## src/rtl/mdu_sequencer.sv

```systemverilog
// mdu_sequencer
// Iterative RV32M multiply/divide unit that sits next to the EX-stage ALU.
// Each accepted operation runs a radix-2 loop, one bit per cycle: shift-add
// for multiplies and restoring division for divides. The result is registered
// and the pipeline is held while the unit works.
//
// Ports
//   i_Clock   : clock, rising edge
//   i_Reset   : asynchronous reset, active low
//   i_start   : request a new operation (sampled only in IDLE)
//   i_op      : 000 MUL, 001 MULH, 010 MULHSU, 011 MULHU,
//               100 DIV, 101 DIVU, 110 REM,    111 REMU
//   i_dataA   : rs1 (multiplicand / dividend)
//   i_dataB   : rs2 (multiplier / divisor)
//   i_flush   : abort the operation in flight; its result is discarded
//   o_busy    : unit is not idle
//   o_stall   : hold request to the EX stage
//   o_valid   : one-cycle pulse, o_result carries a new value
//   o_result  : registered result, held until the next o_valid
//
// State  | meaning
// -------+-----------------------------------------------------------------
// IDLE   | waiting for i_start; divide-by-zero/overflow resolve here
// CALC   | one multiply or divide iteration per cycle, WIDTH iterations
// FIXUP  | sign correction and result selection into o_result
// DONE   | o_valid high for this single cycle
module mdu_sequencer #(
  parameter int WIDTH = 32
) (
  input  logic             i_Clock,
  input  logic             i_Reset,
  input  logic             i_start,
  input  logic [2:0]       i_op,
  input  logic [WIDTH-1:0] i_dataA,
  input  logic [WIDTH-1:0] i_dataB,
  input  logic             i_flush,
  output logic             o_busy,
  output logic             o_stall,
  output logic             o_valid,
  output logic [WIDTH-1:0] o_result
);

  localparam int CW = $clog2(WIDTH);

  localparam logic [1:0] S_IDLE  = 2'd0;
  localparam logic [1:0] S_CALC  = 2'd1;
  localparam logic [1:0] S_FIXUP = 2'd2;
  localparam logic [1:0] S_DONE  = 2'd3;

  localparam logic [2:0] OP_MUL    = 3'b000;
  localparam logic [2:0] OP_MULH   = 3'b001;
  localparam logic [2:0] OP_MULHSU = 3'b010;
  localparam logic [2:0] OP_MULHU  = 3'b011;
  localparam logic [2:0] OP_DIV    = 3'b100;
  localparam logic [2:0] OP_DIVU   = 3'b101;
  localparam logic [2:0] OP_REM    = 3'b110;

  localparam logic [WIDTH-1:0] INT_MIN = {1'b1, {(WIDTH-1){1'b0}}};

  logic [1:0]       state_q,  state_d;
  logic [CW-1:0]    cnt_q,    cnt_d;
  logic [2:0]       op_q,     op_d;
  // hi: upper product half during multiply, WIDTH+1-bit partial remainder
  // during divide. lo: multiplier shifting out / dividend shifting out while
  // quotient bits shift in. opb: multiplicand or divisor magnitude.
  logic [WIDTH:0]   hi_q,     hi_d;
  logic [WIDTH-1:0] lo_q,     lo_d;
  logic [WIDTH-1:0] opb_q,    opb_d;
  logic             neg_q,    neg_d;
  logic [WIDTH-1:0] result_q, result_d;

  // ---------------------------------------------------------------------
  // Acceptance decode (operates on the live inputs in IDLE)
  // ---------------------------------------------------------------------
  logic             a_signed, b_signed;
  logic             a_neg, b_neg;
  logic [WIDTH-1:0] a_mag, b_mag;
  logic             div_zero, div_ovf;
  logic [WIDTH-1:0] special_res;

  always_comb begin
    a_signed = (i_op == OP_MULH) || (i_op == OP_MULHSU) ||
               (i_op == OP_DIV)  || (i_op == OP_REM);
    b_signed = (i_op == OP_MULH) || (i_op == OP_DIV) || (i_op == OP_REM);
    a_neg    = a_signed & i_dataA[WIDTH-1];
    b_neg    = b_signed & i_dataB[WIDTH-1];
    a_mag    = a_neg ? (~i_dataA + 1'b1) : i_dataA;
    b_mag    = b_neg ? (~i_dataB + 1'b1) : i_dataB;

    div_zero = i_op[2] && (i_dataB == '0);
    // Only the signed divides (op[0]=0) can overflow.
    div_ovf  = i_op[2] && !i_op[0] && (i_dataA == INT_MIN) && (i_dataB == '1);

    if (div_zero) begin
      special_res = i_op[1] ? i_dataA : '1;
    end else begin
      special_res = i_op[1] ? '0 : INT_MIN;
    end
  end

  // ---------------------------------------------------------------------
  // One iteration of the loop
  // ---------------------------------------------------------------------
  logic [WIDTH:0]   mul_sum;
  logic [WIDTH+1:0] div_shift;
  logic [WIDTH+1:0] div_diff;
  logic             div_ok;

  always_comb begin
    if (lo_q[0]) begin
      mul_sum = {1'b0, hi_q[WIDTH-1:0]} + {1'b0, opb_q};
    end else begin
      mul_sum = {1'b0, hi_q[WIDTH-1:0]};
    end

    div_shift = {hi_q, lo_q[WIDTH-1]};
    div_diff  = div_shift - {2'b00, opb_q};
    // No borrow out of the trial subtraction means the quotient bit is 1.
    div_ok    = !div_diff[WIDTH+1];
  end

  // ---------------------------------------------------------------------
  // Sign correction and result selection
  // ---------------------------------------------------------------------
  logic [2*WIDTH-1:0] product;
  logic [2*WIDTH-1:0] prod_fix;
  logic [WIDTH-1:0]   quot_fix;
  logic [WIDTH-1:0]   rem_fix;
  logic [WIDTH-1:0]   fix_res;

  always_comb begin
    product  = {hi_q[WIDTH-1:0], lo_q};
    prod_fix = neg_q ? (~product + 1'b1) : product;
    quot_fix = neg_q ? (~lo_q + 1'b1) : lo_q;
    rem_fix  = neg_q ? (~hi_q[WIDTH-1:0] + 1'b1) : hi_q[WIDTH-1:0];

    case (op_q)
      OP_MUL:                       fix_res = prod_fix[WIDTH-1:0];
      OP_MULH, OP_MULHSU, OP_MULHU: fix_res = prod_fix[2*WIDTH-1:WIDTH];
      OP_DIV, OP_DIVU:              fix_res = quot_fix;
      default:                      fix_res = rem_fix;
    endcase
  end

  // ---------------------------------------------------------------------
  // Next-state logic
  // ---------------------------------------------------------------------
  always_comb begin
    state_d  = state_q;
    cnt_d    = cnt_q;
    op_d     = op_q;
    hi_d     = hi_q;
    lo_d     = lo_q;
    opb_d    = opb_q;
    neg_d    = neg_q;
    result_d = result_q;

    if (i_flush) begin
      // Abort from any state; o_result is deliberately left untouched.
      state_d = S_IDLE;
    end else begin
      case (state_q)
        S_IDLE: begin
          if (i_start) begin
            op_d  = i_op;
            // Remainder follows the dividend; product/quotient the XOR.
            neg_d = (i_op == OP_REM) ? a_neg : (a_neg ^ b_neg);
            if (div_zero || div_ovf) begin
              result_d = special_res;
              state_d  = S_DONE;
            end else begin
              hi_d    = '0;
              lo_d    = i_op[2] ? a_mag : b_mag;
              opb_d   = i_op[2] ? b_mag : a_mag;
              cnt_d   = CW'(WIDTH - 1);
              state_d = S_CALC;
            end
          end
        end

        S_CALC: begin
          if (op_q[2]) begin
            hi_d = div_ok ? div_diff[WIDTH:0] : div_shift[WIDTH:0];
            lo_d = {lo_q[WIDTH-2:0], div_ok};
          end else begin
            hi_d = {1'b0, mul_sum[WIDTH:1]};
            lo_d = {mul_sum[0], lo_q[WIDTH-1:1]};
          end

          if (cnt_q == '0) begin
            state_d = S_FIXUP;
          end else begin
            cnt_d = cnt_q - 1'b1;
          end
        end

        S_FIXUP: begin
          result_d = fix_res;
          state_d  = S_DONE;
        end

        default: begin
          state_d = S_IDLE;
        end
      endcase
    end
  end

  always_ff @(posedge i_Clock or negedge i_Reset) begin
    if (!i_Reset) begin
      state_q  <= S_IDLE;
      cnt_q    <= '0;
      op_q     <= '0;
      hi_q     <= '0;
      lo_q     <= '0;
      opb_q    <= '0;
      neg_q    <= 1'b0;
      result_q <= '0;
    end else begin
      state_q  <= state_d;
      cnt_q    <= cnt_d;
      op_q     <= op_d;
      hi_q     <= hi_d;
      lo_q     <= lo_d;
      opb_q    <= opb_d;
      neg_q    <= neg_d;
      result_q <= result_d;
    end
  end

  assign o_busy   = (state_q != S_IDLE);
  assign o_valid  = (state_q == S_DONE);
  assign o_result = result_q;
  assign o_stall  = ((state_q == S_IDLE) && i_start && !i_flush) ||
                    (state_q == S_CALC) || (state_q == S_FIXUP);

endmodule

```

## config.mk

```make
export PLATFORM = ihp-sg13g2
export DESIGN_NAME = mdu_sequencer
export DESIGN_NICKNAME = d
export VERILOG_FILES = /design/src/rtl/mdu_sequencer.sv
export SDC_FILE = /design/constraint.sdc
export NUM_CORES = 1
export LEC_CHECK = 0
export BUFFER_PORTS_ARGS = -buffer_cell sg13g2_buf_2
export CAP_MARGIN = 40
export CORE_ASPECT_RATIO = 1.4
export CORE_UTILIZATION = 36
export CTS_BUF_LIST = sg13g2_buf_8
export CTS_CLUSTER_SIZE = 4
export DETAILED_ROUTE_END_ITERATION = 8
export PLACE_DENSITY = 0.53
export SKIP_LAST_GASP = 1
export SLEW_MARGIN = 20
export SYNTH_ARGS = -nofsm -noshare
export SYNTH_HDL_FRONTEND = slang
export SYNTH_SLANG_ARGS = --single-unit
export TNS_END_PERCENT = 5
```

## constraint.sdc

```tcl
create_clock -name i_Clock -period 3.1 [get_ports i_Clock]
set_clock_uncertainty 0.15 [all_clocks]
set_input_delay 0.155 -clock i_Clock [delete_from_list [all_inputs] [get_ports i_Clock]]
set_output_delay 0.155 -clock i_Clock [all_outputs]
set_load 0.05 [all_outputs]
```

After elaboration in Yosys (flattened, before gate mapping):

Cells that the tools add are included.

* muxes and demuxes: 34
* equality and inequality tests: 20
* add/subtract/negate cells: 8
* bitwise gates (word level): 10
* reduce and logical (&&, ||, !) cells: 32

Operators by type and width (count)
* 32-bit two-way mux: 14
* 33-bit two-way mux: 5
* 32-bit by 1-bit adder with 32-bit output, second input constant: 4
* 32-bit inverter: 4
* 32-bit one-hot mux with 2 select lines: 2
* 32-bit one-hot mux with 3 select lines: 1
* 33-bit one-hot mux with 2 select lines: 1
* 64-bit by 1-bit adder with 64-bit output, second input constant: 1
* 32-bit == test, second input constant: 2
* 64-bit two-way mux: 1
* 64-bit inverter: 1
* 34-bit by 32-bit subtractor with 34-bit output: 1
* 32-bit by 32-bit adder with 33-bit output: 1
* 32-bit logical NOT: 1
* 5-bit two-way mux: 3
* 3-bit == test, second input constant: 4
* 4-bit AND reduction: 3
* 5-bit one-hot mux with 2 select lines: 1
* 3-bit by 2-bit == test with 1-bit output, second input constant: 3
* 1-bit logical OR: 8
* 2-bit two-way mux: 4
* 2-bit inequality test, second input constant: 4
* 3-bit by 1-bit == test with 1-bit output, second input constant: 2
* 1-bit logical AND: 6
* 19 further kinds: 27

* bits in registers: 140
* logic and storage cells: 112

Logic depth before layout (Yosys ltp):

* depth after elaboration: 10
* gate-level depth with buffers: 19
* mapped depth without buffers: 12

Least setup slack after synthesis:

OpenSTA, ideal clock, no wires.

* path kind: register to register
* start: register opb_q[17]
* end: register hi_q[23]
* cell stages (with the launch flop): 18
* slack: 0.788 ns
* clock period less this slack: 2.312 ns
* arrival time: 2.030 ns
* required time: 2.817 ns
* cells stage by stage: dfrbpq_1 -> buf_16 -> nand2b_2 -> buf_8 -> nand4_1 -> nor4_2 -> nand4_1 -> nor4_2 -> nand2_2 -> nand3_1 -> nand4_1 -> buf_4 -> o21ai_1 -> buf_8 -> nand3_1 -> buf_4 -> a221oi_1 -> nand4_1

* cells in the longest elaborated chain, start to end: 4
* elaborated cells between the ends (all ways): 6
* classes of those cells: 2 x add/sub; 4 x mux

RTL lines
* start, declared: line 68 `logic [WIDTH-1:0] opb_q, opb_d;`
* start signal, assigned: line 225 `opb_q <= opb_d;`
* 34-bit by 32-bit subtractor with 34-bit output or 32-bit by 32-bit adder with 33-bit output (tied branches): line 117, 111
* 33-bit two-way mux, on equally long branches: line 183, 110
* 33-bit two-way mux (*): line 182 `if (op_q[2]) begin`
* 33-bit one-hot mux with 2 select lines (*): line 162 `case (state_q)`
* end signal, assigned: line 223 `hi_q <= hi_d;`
* end, declared: line 66 `logic [WIDTH:0] hi_q, hi_d;`

Mark *: on every way between the ends. The rest lies on a longest branch, timed or not.
A chain may end at the register's enable or synchronous reset.

Final worst setup path:

* start: register opb_q[1]
* end: register hi_q[22]

The elaborated chain is that of the path after synthesis.

==> out/summary.txt <==
Port bufs: 105
Max-cap violations: 0
I/O Pins: 106
CP Capture Type: flop
Core Region: 78300 µm²
Die extent in x: 274 µm
Pleak: 3100 nW
R2r endpoint: hi_q[22]$_DFFE_PN0P_
RR Startpoint: opb_q[1]$_DFFE_PN0P_
Clock tree buffer depth: 3
CTS H-tree lvls: 5
Post-synthesis cell area: 28700 µm²
Critical Path Sink: hi_q[22]$_DFFE_PN0P_
Sequential area share after synthesis: 0.239
Initial Util: 0.366
Synth Instances: 2332
Root buf cell: buf_8
Die Span Y: 369 µm
Largest net degree at the start of global routing: 17
Hold WS: 53.3 ps
Cell Chain, Critical Path: buf_1 -> nand3_1 -> a221oi_1 -> or2_1 -> a221oi_1 -> a221oi_1 -> a21o_1 -> nand4_1 -> nand4_1 -> nand2b_1 -> xnor2_1 -> mux2_1 -> nand4_1
WP data required: 3140 ps
Placed Cells: 2372
Syn-to-layout area delta: 5.99%
Worst-margin pin slew: 584 ps
Synth top area share: 0.239
Layout Nets: 2525
Final hold vios: 0
Clock latency on the worst-skew pair: 320 ps
Total Routed Length: 81400 µm
Antenna Cells: 0
Setup tns final: 0 ps
Routed Antenna Nets: 0
Unrepaired setup endpoints after global routing: yes
CP peak stage delay: 450 ps
Detail Route Metal3 WL: 31900 µm
Routability cong.: 0.530
Failing checks: fanout limit
Status: complete, but fails checks
Arrival time worst endpoint: 2870 ps
Slowest cell on the critical path: a221oi_1
Well Taps: 0
Seq cells post-synth: 140
Top cell type by total area after synthesis: dfrbpq_1
Hold Path Class: in -> reg
CTS buffer count: 49
Slew Limit Fails: 0
Synth warn: 1
Synth area leaders: dfrbpq_1 24%, o21ai_1 8.5%, xnor2_1 7.1%
Dpl cell area: 28600 µm²
Post-route cell area: 30400 µm²
Wirelength per Cell: 33.0 µm
Fraction of layout instances using a drive strength above 1: 0.0795
Commonest non-fill, non-tap cell in the layout: o21ai_1
Overflow after GRT: 0
Crit-path max FO: 7
Drt first-iter violations: 1239
Non-Filler Instances: 2464
Worst-path clk slew: 30 ps
Worst Reg-to-Reg Cells: 13
Crit Path Class: reg -> reg
Syn_nets: 2403
Period minus WS final: 2840 ps
PwrDens: 289 nW/µm²
WL Metal4: 6930 µm
Row cnt: 87
CP Launch Type: flop
Detail Placement HPWL: 67600 µm
Max frequency: 353 MHz
Final period utilization: 0.915
R2R setup slack: 260 ps
Setup violators final: 0
Die area: 101000 µm²
Commonest non-fill, non-tap cells in the layout: 268 x o21ai_1, 252 x nand2_1, 241 x buf_1, 191 x a21oi_1, 157 x nor2_1
Global-route wire length before repair: 120000 µm
Worst slew margin: 0.767
Netlist cell types: 35
Vias in the first global route: 16400
Peak VDD IR: 4340 µV
Metal2 wire length: 42400 µm
Ys flop type: dfrbpq_1
Initial antenna violation count: 0
Synthesized area per cell: 12.3 µm²
Vias: 17200
First-pass DRT Iterations: 5
DR vias/cell: 6.98
Crit path launch: opb_q[1]$_DFFE_PN0P_
Sink Count: 140
DR DRC count: 0
Total track usage: 0.104
Max-fanout violation count: 1
CTS tree: done
Final core occ: 0.388
registers in the layout (all words and copies together) (netlist names):
register	count
neg_q	1
hi_q	33
o_result	32
op_q	3
lo_q	32
state_q	2
opb_q	32
cnt_q	5
synthesized netlist by cell type, drive strengths merged (67+ instances only):
cell / number
a21oi: 192
buf: 331
dfrbpq: 140
inv: 68
mux2: 68
nand2: 253
nand2b: 75
nand3: 67
nor2: 157
nor2b: 80
nor3: 76
o21ai: 268
xnor2: 141
worst min path at each step:
stage | from | slack, ps | to | depth (start not counted)
global route | i_dataA[14] | 20 | o_result[14]$_DFFE_PN0P_ | 4
finish | i_dataB[0] | 50 | opb_q[0]$_DFFE_PN0P_ | 3
detailed placement | o_result[4]$_DFFE_PN0P_ | 130 | o_result[4]$_DFFE_PN0P_ | 2
CTS | i_dataB[0] | 20 | opb_q[0]$_DFFE_PN0P_ | 3
floorplan | i_Reset | 100 | cnt_q[0]$_DFFE_PN0P_ | 0
global placement | o_result[26]$_DFFE_PN0P_ | 130 | o_result[26]$_DFFE_PN0P_ | 2
worst max-delay path: cells and delay by family, from the launching register on:
| kind | cells | cell delay (ps) |
|---|---|---|
| AO/OA/AOI/OAI | 4 | 1170 |
| AND/OR/NAND/NOR | 6 | 690 |
| XOR/XNOR | 1 | 110 |
| flip-flops | 1 | 220 |
| buffers and inverters | 1 | 190 |
| multiplexers | 1 | 170 |
cells by family (layout without fill, tap and decap cells):
group | after synthesis | count (layout) | synth area share
multiplexers | 68 | 68 | 0.0430
AND/OR/NAND/NOR | 910 | 910 | 0.282
AO/OA/AOI/OAI | 610 | 610 | 0.213
buffers and inverters | 399 | 531 | 0.120
XOR/XNOR | 205 | 205 | 0.104
flip-flops | 140 | 140 | 0.239
cell type report:
type	count	area, µm²
fill	5240	47900
multi-input combinational	1793	18400
sequential	140	6860
timing repair buffer	402	3540
clock buffer	49	1160
inverter	68	370
clock inverter	12	65.3
report_power, final:
group | internal (W) | switching, W
clock network | 0.00117 | 0.000667
registers | 0.00284 | 0.000304
logic | 0.00150 | 0.00232
total | 0.00551 | 0.00329
layer usage:
metal,track usage,up-vias,part of all wire
Metal5,0,-,0.0015
Metal4,0.0107,16,0.085
Metal3,0.145,772,0.39
Metal2,0.270,8077,0.52
Metal1,-,8324,-
stage by stage:
step	power, W	worst slack (ps)
floorplan	0.00601	788
detailed placement	0.00690	129
finish	0.00880	265
global route	0.00930	-9.86
global placement	0.00687	143
CTS	0.00878	111
what timing repair did:
| item | 4_1_cts | 5_1_grt |
|---|---|---|
| hold endpoints to repair | 30 | 0 |
| setup buffers | 0 | 1 |
| hold buffers | 30 | 0 |
| gates resized for setup | 0 | 1 |
| endpoints found under the setup margin | 0 | 36 |
Note: power is estimated with default switching activity, not from simulation.
